$ cat src/rtl/mmv_pkg.sv
// Shared definitions for the memory-mapped splitter: address-decode helper
// and the widest address the helper accepts.
package mmv_pkg;

    localparam int unsigned MMV_ADDR_MAX = 64;

    // Extract the slave-select field (the top swidth bits of an awidth-bit
    // address). The address is passed zero-extended to MMV_ADDR_MAX bits,
    // so shifting right leaves only the select field in the low bits.
    function automatic logic [MMV_ADDR_MAX-1:0] mmv_slave_idx(
        input logic [MMV_ADDR_MAX-1:0] addr,
        input int unsigned             awidth,
        input int unsigned             swidth
    );
        logic [MMV_ADDR_MAX-1:0] mask;
        mask = (MMV_ADDR_MAX'(1) << swidth) - MMV_ADDR_MAX'(1);
        return (addr >> (awidth - swidth)) & mask;
    endfunction

endpackage

$ cat src/rtl/mmv_splitter_rdtrack.sv
// Read tracker: counts outstanding reads, remembers which slave they target
// and produces the single-cycle response for reads to unmapped space.
// Reads are only allowed to one target at a time so responses stay ordered.
module mmv_splitter_rdtrack #(
    parameter int SLAVES  = 2,
    parameter int RDPENDS = 2,
    parameter int SWIDTH  = 1
) (
    input  logic              clk,
    input  logic              reset,
    input  logic              i_rd_acc,
    input  logic [SWIDTH:0]   i_sel_enc,
    input  logic [SLAVES-1:0] i_m_rval,
    output logic              o_rd_ok,
    output logic              o_ret,
    output logic [SWIDTH:0]   o_psel
);

    localparam int              CWIDTH   = $clog2(RDPENDS + 1);
    localparam logic [SWIDTH:0] UNMAPPED = (SWIDTH + 1)'(SLAVES);

    logic [CWIDTH-1:0] r_cnt;
    logic [SWIDTH:0]   r_psel;
    logic              r_urval;
    logic              w_prval;

    // Valid from the current read target; the unmapped target uses the
    // internal response register instead of a slave.
    always_comb begin
        w_prval = r_urval;
        for (int i = 0; i < SLAVES; i++) begin
            if (r_psel == (SWIDTH + 1)'(i)) begin
                w_prval = i_m_rval[i];
            end
        end
    end

    // A return only counts while reads are outstanding; a return in this
    // cycle does not free a slot for a request in the same cycle.
    assign o_ret   = (r_cnt != '0) & w_prval;
    assign o_rd_ok = (r_cnt == '0) |
                     ((i_sel_enc == r_psel) & (r_cnt < CWIDTH'(RDPENDS)));
    assign o_psel  = r_psel;

    // Outstanding count, current target and unmapped-response register.
    always_ff @(posedge clk or posedge reset) begin
        if (reset) begin
            r_cnt   <= '0;
            r_psel  <= '0;
            r_urval <= 1'b0;
        end else begin
            r_cnt <= r_cnt + CWIDTH'(i_rd_acc) - CWIDTH'(o_ret);
            if (i_rd_acc && (r_cnt == '0)) begin
                r_psel <= i_sel_enc;
            end
            r_urval <= i_rd_acc & (i_sel_enc == UNMAPPED);
        end
    end

endmodule

$ cat src/rtl/mmv_splitter.sv
// Routes one memory-mapped master to one of SLAVES slaves selected by the
// top address bits. Request path and mapped read responses are purely
// combinational; unmapped reads are answered one cycle later with zero data.
module mmv_splitter
    import mmv_pkg::*;
#(
    parameter int AWIDTH  = 8,
    parameter int DWIDTH  = 8,
    parameter int SLAVES  = 2,
    parameter int RDPENDS = 2
) (
    input  logic                           reset,
    input  logic                           clk,
    input  logic [AWIDTH-1:0]              s_addr,
    input  logic                           s_wreq,
    input  logic [DWIDTH-1:0]              s_wdat,
    input  logic                           s_rreq,
    output logic [DWIDTH-1:0]              s_rdat,
    output logic                           s_rval,
    output logic                           s_busy,
    output logic [SLAVES-1:0][AWIDTH-1:0]  m_addr,
    output logic [SLAVES-1:0]              m_wreq,
    output logic [SLAVES-1:0][DWIDTH-1:0]  m_wdat,
    output logic [SLAVES-1:0]              m_rreq,
    input  logic [SLAVES-1:0][DWIDTH-1:0]  m_rdat,
    input  logic [SLAVES-1:0]              m_rval,
    input  logic [SLAVES-1:0]              m_busy
);

    localparam int              SWIDTH   = $clog2(SLAVES);
    localparam logic [SWIDTH:0] UNMAPPED = (SWIDTH + 1)'(SLAVES);

    logic [SWIDTH-1:0] w_sel;
    logic [SWIDTH:0]   w_sel_enc;
    logic              w_unmapped;
    logic              w_sbusy;
    logic              w_rd_ok;
    logic              w_rd_acc;
    logic              w_ret;
    logic [SWIDTH:0]   w_psel;

    assign w_sel      = SWIDTH'(mmv_slave_idx(MMV_ADDR_MAX'(s_addr), AWIDTH, SWIDTH));
    assign w_unmapped = {1'b0, w_sel} >= UNMAPPED;
    assign w_sel_enc  = w_unmapped ? UNMAPPED : {1'b0, w_sel};

    // Busy of the addressed slave; unmapped space is never busy.
    always_comb begin
        w_sbusy = 1'b0;
        for (int i = 0; i < SLAVES; i++) begin
            if (w_sel_enc == (SWIDTH + 1)'(i)) begin
                w_sbusy = m_busy[i];
            end
        end
    end

    // A pure write never waits on the read tracker.
    assign s_busy   = w_sbusy | (s_rreq & ~w_rd_ok);
    assign w_rd_acc = s_rreq & ~s_busy;

    // Per-slave request strobes plus address/data broadcast. Unmapped
    // writes match no slave and are dropped.
    always_comb begin
        m_wreq = '0;
        m_rreq = '0;
        m_addr = '0;
        m_wdat = '0;
        for (int i = 0; i < SLAVES; i++) begin
            m_addr[i] = s_addr;
            m_wdat[i] = s_wdat;
            m_wreq[i] = s_wreq & ~reset & (w_sel_enc == (SWIDTH + 1)'(i));
            m_rreq[i] = s_rreq & w_rd_ok & ~reset & (w_sel_enc == (SWIDTH + 1)'(i));
        end
    end

    // Read data from the current target; the unmapped target returns zero.
    always_comb begin
        s_rdat = '0;
        for (int i = 0; i < SLAVES; i++) begin
            if (w_psel == (SWIDTH + 1)'(i)) begin
                s_rdat = m_rdat[i];
            end
        end
    end

    assign s_rval = w_ret;

    mmv_splitter_rdtrack #(
        .SLAVES  (SLAVES),
        .RDPENDS (RDPENDS),
        .SWIDTH  (SWIDTH)
    ) u_rdtrack (
        .clk       (clk),
        .reset     (reset),
        .i_rd_acc  (w_rd_acc),
        .i_sel_enc (w_sel_enc),
        .i_m_rval  (m_rval),
        .o_rd_ok   (w_rd_ok),
        .o_ret     (w_ret),
        .o_psel    (w_psel)
    );

endmodule

$ cat config.mk
export PLATFORM = ihp-sg13g2
export DESIGN_NAME = mmv_splitter
export DESIGN_NICKNAME = d
export VERILOG_FILES = /design/src/rtl/mmv_pkg.sv /design/src/rtl/mmv_splitter_rdtrack.sv /design/src/rtl/mmv_splitter.sv
export SDC_FILE = /design/constraint.sdc
export NUM_CORES = 1
export LEC_CHECK = 0
export ABC_AREA = 1
export BUFFER_PORTS_ARGS = -buffer_cell sg13g2_buf_2
export CAP_MARGIN = 0
export CORE_AREA = 17 17 80 83
export DETAILED_ROUTE_END_ITERATION = 10
export DIE_AREA = 0 0 97 100
export PLACE_DENSITY = 0.6
export SLEW_MARGIN = 20
export SYNTH_ARGS = -nofsm -noshare
export SYNTH_HDL_FRONTEND = slang
export SYNTH_SLANG_ARGS = --single-unit
$ cat constraint.sdc
create_clock -name clk -period 2 [get_ports clk]
set_input_delay 0.2 -clock clk [delete_from_list [all_inputs] [get_ports clk]]
set_output_delay 0.2 -clock clk [all_outputs]
set_load 0.01 [all_outputs]
==> results of run 1 <==
worst max-delay path: stages (launching register included):
cell and delay (ps):
dfrbpq_1 220, nand2_1 70, nand2_1 50, nor2_2 40
nor3_2 150, nand2_1 110, nor2_1 80, buf_2 100
kinds of logic (layout without fill, tap and decap cells):
logic type / Yosys count / count (layout)
and+or+nand+nor: 30 / 30
DFF: 3 / 3
muxes: 8 / 8
buffers and inverters: 41 / 53
AOI/OAI and AO/OA: 3 / 3
power by group through the flow:
stage / Clock (uW) / Combinational [uW] / Sequential [uW]
after floorplan: 0 / 231 / 140
after global placement: 0 / 263 / 145
after detailed placement: 0 / 265 / 145
after CTS: 49.7 / 266 / 145
after global routing: 56.4 / 291 / 149
final: 48.8 / 266 / 143
registers in the layout, indices dropped and copies added, names as in the netlist:
register	count
u_rdtrack.o_psel	1
u_rdtrack.r_cnt	2
cells in the final DEF (no fill, tap or decap):
| master | n |
|---|---|
| nand2b_1 | 2 |
| mux2_2 | 8 |
| nor3_1 | 3 |
| dfrbpq_1 | 3 |
| nand2_2 | 1 |
| inv_1 | 9 |
| o21ai_1 | 2 |
| buf_2 | 43 |
| a21oi_1 | 1 |
| nand2_1 | 9 |
| nor2_1 | 5 |
| nor3_2 | 2 |
| nand3_1 | 6 |
| nor2_2 | 2 |
| buf_1 | 1 |
stage by stage:
step | power (uW) | std cells | hold WS (ps) | cell area [sq um] | setup WS (ps)
after floorplan | 371 | 85 | 298 | 922 | 1090
after global placement | 408 | 93 | 323 | 1010 | 951
after detailed placement | 411 | 93 | 322 | 1010 | 919
after CTS | 461 | 97 | 322 | 1050 | 845
after global routing | 496 | 97 | 329 | 1050 | 766
final | 458 | 97 | 325 | 1050 | 856
cell type report:
type	count	area, sq um	share of cell area
Clock buffer	3	27.2	0.0260
Sequential cell	3	147	0.140
Multi-Input combinational cell	41	454	0.433
Inverter	8	43.5	0.0416
Timing Repair Buffer	41	370	0.354
Clock inverter	1	5.44	0.00520
worst max-delay path by stage:
stage                            to  depth (start not counted)  slack, ps                 from
after global placement    m_rreq[1]                          8        950            s_addr[7]
after CTS                 m_rreq[1]                          7        850  u_rdtrack.o_psel[0]
after global routing      m_rreq[0]                          7        770  u_rdtrack.o_psel[0]
after detailed placement  m_rreq[1]                          8        920            s_addr[7]
final                     m_rreq[1]                          7        860  u_rdtrack.o_psel[0]
after floorplan           m_rreq[0]                          6       1090  u_rdtrack.o_psel[0]
metal layers:
layer	part of all wire	vias to the layer above
Metal1	-	263
Metal2	0.59	219
Metal3	0.40	5
Metal4	0.0038	0
Metal5	0	-
==> results.ini, run 1 <==
[grt]
gr-max-usage-layer = Metal2
grt_pass1_wl_um = 3280
grt_pass1_vias = 529
grt_remaining_overflow = 0
grt_use_metal4 = 0.00107
grt_max_degree = 9
grt_util_metal3 = 0.0509
antenna_found_initial = 0
use_metal2 = 0.0847
grt_usage = 0.0329

[placed_design]
dpl.hpwl_um = 2100
routabilityCongestion = 0.562
numPortBuffers = 40

[floorplan]
die-area_sq_um = 9700
die_y_um = 100
rows = 16
die_w_um = 97
initial_utilization = 0.244
taps = 0
pin_count = 86
core_area_sq_um = 3770

[synthesis]
yosys_warnings = 1
synth.net_count = 125
ys_seq_area_frac = 0.159
synth_common_cells = 32 x buf_1, 9 x nand2_1, 8 x inv_1, 8 x mux2_2, 6 x nand3_1
synthSimpleGateAreaFrac = 0.289
synth.largest_area_cell = buf_1
yosys.cell_count.top_type = buf_1
synthTopCellsByArea = buf_1 25%, mux2_2 17%, dfrbpq_1 16%
synth_comb_area_leader = buffers and inverters
synth_compound_area_frac = 0.0295
synth_xor_xnor_area_share = 0
synth_cell_types = 15
muxShareOfSynthArea = 0.173
syn_inst = 85
synth_seq_cells = 3
syn_area_per_cell_sq_um = 10.8
netlist_area_sq_um = 922
yosysTopAreaCellShare = 0.252
synthFlopType = dfrbpq_1

[timing]
rsz0062_at_grt = no
drv_fanout = 0
setup_tns_ps = 0
drv_slew = 0
min_period_over_period = 0.572
hold_viol_final = 0
min_period_ps = 1140
setup-violations-final = 0
clock_skew_ps = 0.959
slew_headroom = 0.896
clock.fmax_ghz = 0.874
tightestPinTransition_ps = 260

[drt]
dr_wl_metal4_um = 9
dr_total_vias = 487
remaining_drc_errors = 0
finalWirelength_um = 2390
wire_per_inst_um = 24.7
drt_iter0_markers = 30
routedLengthmetal2_um = 1420
vias_per_cell = 5.02
first_pass_iters = 4
antenna_left = 0
dr_wl_metal3_um = 967

[critical_path]
regToRegStartpoint = u_rdtrack.o_psel[0]
reg2reg_depth = 8
critPathKind = register to output pin
regToRegSetupSlack_ps = 1080
critPathCaptureType = output pin
r2r-end = u_rdtrack.r_cnt[0]
start_kind = register
crit_arrival_ps = 940
cp_max_fo = 5
critPathRequiredTime_ps = 1800

[layout]
fin_nets = 138
layout-drive-gt1-share = 0.577
n_antenna_cell = 0
post-route-util = 0.277
nFillCells = 270
layout-area-overhead-vs-synth_pct = 13.6

[cts]
max-clock-path-buffers = 2
cts_sinks = 3
cts-buffers-inserted = 3
cts_post_setup_buffers_inserted = 0
ctsRootBufferMaster = buf_2
clock_latency_ps = 130
ctsHoldBuffers = 0
clkTransAtPathRegs_ps = 30
ctsResizeCount = 0
h-tree-depth = 1
cts_tree = built

[worst_hold_path]
hold_start = s_addr[7]
min_path_cells = 3
hold_end = u_rdtrack.o_psel[0]
hold_path_class = input port to register

[job]
max_cap_viol_count = 0

[power]
power.leakage_uw = 0.174
pwr-share-seq = 0.313
clkPwrFrac = 0.107
pwr-share-comb = 0.580
cellPowerDensity_nw_per_um2 = 438
power.internal_uw = 289
power.share.switching = 0.368
peakVddDrop_uv = 1550
power.switching_uw = 168

[status]
status = finished clean

Power figures use the tool's default switching activity.
==> run 2, diff against run 1 <==
--- a/config.mk
+++ b/config.mk
@@ -11,7 +11,7 @@
 export CORE_AREA = 17 17 80 83
 export DETAILED_ROUTE_END_ITERATION = 10
 export DIE_AREA = 0 0 97 100
-export PLACE_DENSITY = 0.6
+export PLACE_DENSITY = 0.62
 export SLEW_MARGIN = 20
 export SYNTH_ARGS = -nofsm -noshare
 export SYNTH_HDL_FRONTEND = slang
==> constraint.sdc (replaced) <==
create_clock -name clk -period 1 [get_ports clk]
set_input_delay 0.1 -clock clk [delete_from_list [all_inputs] [get_ports clk]]
set_output_delay 0.1 -clock clk [all_outputs]
set_load 0.01 [all_outputs]
==> results.ini, run 2 (same netlist as run 1, synthesis figures left out) <==
[power]
cellPowerDensity_nw_per_um2 = 898
peakVddDrop_uv = 3010
p_total_uw = 974
power.leakage_uw = 0.174

[cts]
cts_sinks = 3
cts_tree = built
clock_latency_ps = 130
max-clock-path-buffers = 2
h-tree-depth = 1
clkTransAtPathRegs_ps = 30
cts-buffers-inserted = 3
ctsHoldBuffers = 0
ctsRootBufferMaster = buf_2

[drt]
dr_wl_metal4_um = 55
finalWirelength_um = 2640
dr_total_vias = 534
dr_wl_metal3_um = 1040
antenna_left = 0
wire_per_inst_um = 26.4
vias_per_cell = 5.34
drt_iter0_markers = 29
remaining_drc_errors = 0
routedLengthmetal2_um = 1550
first_pass_iters = 4

[floorplan]
initial_utilization = 0.244
die-area_sq_um = 9700
die_w_um = 97
rows = 16
taps = 0
pin_count = 86
core_area_sq_um = 3770
die_y_um = 100

[layout]
layout-area-overhead-vs-synth_pct = 17.7
fin_cells = 100
design_area_sq_um = 1090
layout-drive-gt1-share = 0.610
n_antenna_cell = 0
largest_reg_flops = 2
regMostFlops = u_rdtrack.r_cnt
fin_nets = 141
layout_common_cells = 44 x buf_2, 9 x inv_1, 8 x nand2_1, 8 x mux2_2, 6 x nand3_1
final_common_cell = buf_2

[worst_hold_path]
hold_start = s_addr[3]
min_path_cells = 0
hold_end = m_addr[11]
hold_path_class = input port to output pin

[grt]
antenna_found_initial = 0
grt_pass1_vias = 553
grt_max_degree = 9
grt_pass1_wl_um = 3700
grt_remaining_overflow = 0
grt_usage = 0.0374

[timing]
min_period_ps = 934
drv_slew = 0
drv_fanout = 0
clock_skew_ps = 0.318
min_period_over_period = 0.934
hold_slack_ps = 200
slew_headroom = 0.889
setup-violations-final = 0
rsz0062_at_grt = yes
clock.fmax_ghz = 1.07
hold_viol_final = 0
tightestPinTransition_ps = 279

[critical_path]
critPathRequiredTime_ps = 900
cp_max_fo = 8
regToRegSetupSlack_ps = 80
start_kind = register
crit_arrival_ps = 830
critPathKind = register to output pin
reg2reg_depth = 9
critPathCaptureType = output pin
r2r-end = u_rdtrack.r_cnt[0]
regToRegStartpoint = u_rdtrack.o_psel[0]

[placed_design]
dpl_cell_area_sq_um = 1010
dpl.hpwl_um = 2300
routabilityCongestion = 0.564
dp_cells = 93
numPortBuffers = 40

[job]
max_cap_viol_count = 0

[status]
status = finished clean

run 2: worst max-delay path by stage:
stage / from / to / slack (ps)
2_1_floorplan: u_rdtrack.o_psel[0] / u_rdtrack.r_cnt[1] / 110
3_3_place_gp: s_addr[7] / u_rdtrack.r_cnt[1] / 70
3_5_place_dp: s_addr[7] / u_rdtrack.r_cnt[1] / 10
4_1_cts: u_rdtrack.o_psel[0] / m_rreq[1] / 20
5_1_grt: u_rdtrack.o_psel[0] / u_rdtrack.o_psel[0] / -20
6_report: u_rdtrack.o_psel[0] / s_rdat[1] / 70
run 2: metal layers:
layer / vias up / track usage / part of all wire
Metal1: 268 / - / -
Metal3: 15 / 0.0528 / 0.39
Metal5: - / 0 / 0
Metal4: 0 / 0.00266 / 0.021
Metal2: 251 / 0.102 / 0.58
run 2: cell type report:
class                      instances  area [sq um]
fill                             267          2690
multi-input combinational         41           457
timing repair buffer              44           401
sequential                         3           151
inverter                           8          43.5
clock buffer                       3          27.2
clock inverter                     1          5.44
run 2: critical path: stages (launching register included):
cell and delay (ps):
dfrbpq_2 190, buf_1 90, buf_4 130, mux2_2 190
buf_2 90
run 2: timing repair:
item	in CTS	in global routing
setup buffers	1	2
endpoints found under the setup margin	10	5
pin swaps	1	3
gates resized for setup	1	4
run 2: metrics by stage:
step                setup slack [ps]  TNS (ps)  utilization
floorplan                        113         0            -
global placement                69.5         0        0.269
detailed placement              11.3         0        0.269
CTS                             19.2         0        0.280
global route                   -15.5     -19.3        0.288
finish                          66.1         0        0.288
run 2: power breakdown:
group	switching (uW)	internal (uW)	total, uW
sequential	41.0	251	292
clock	36.0	61.4	97.5
combinational	277	308	585
total	354	621	974
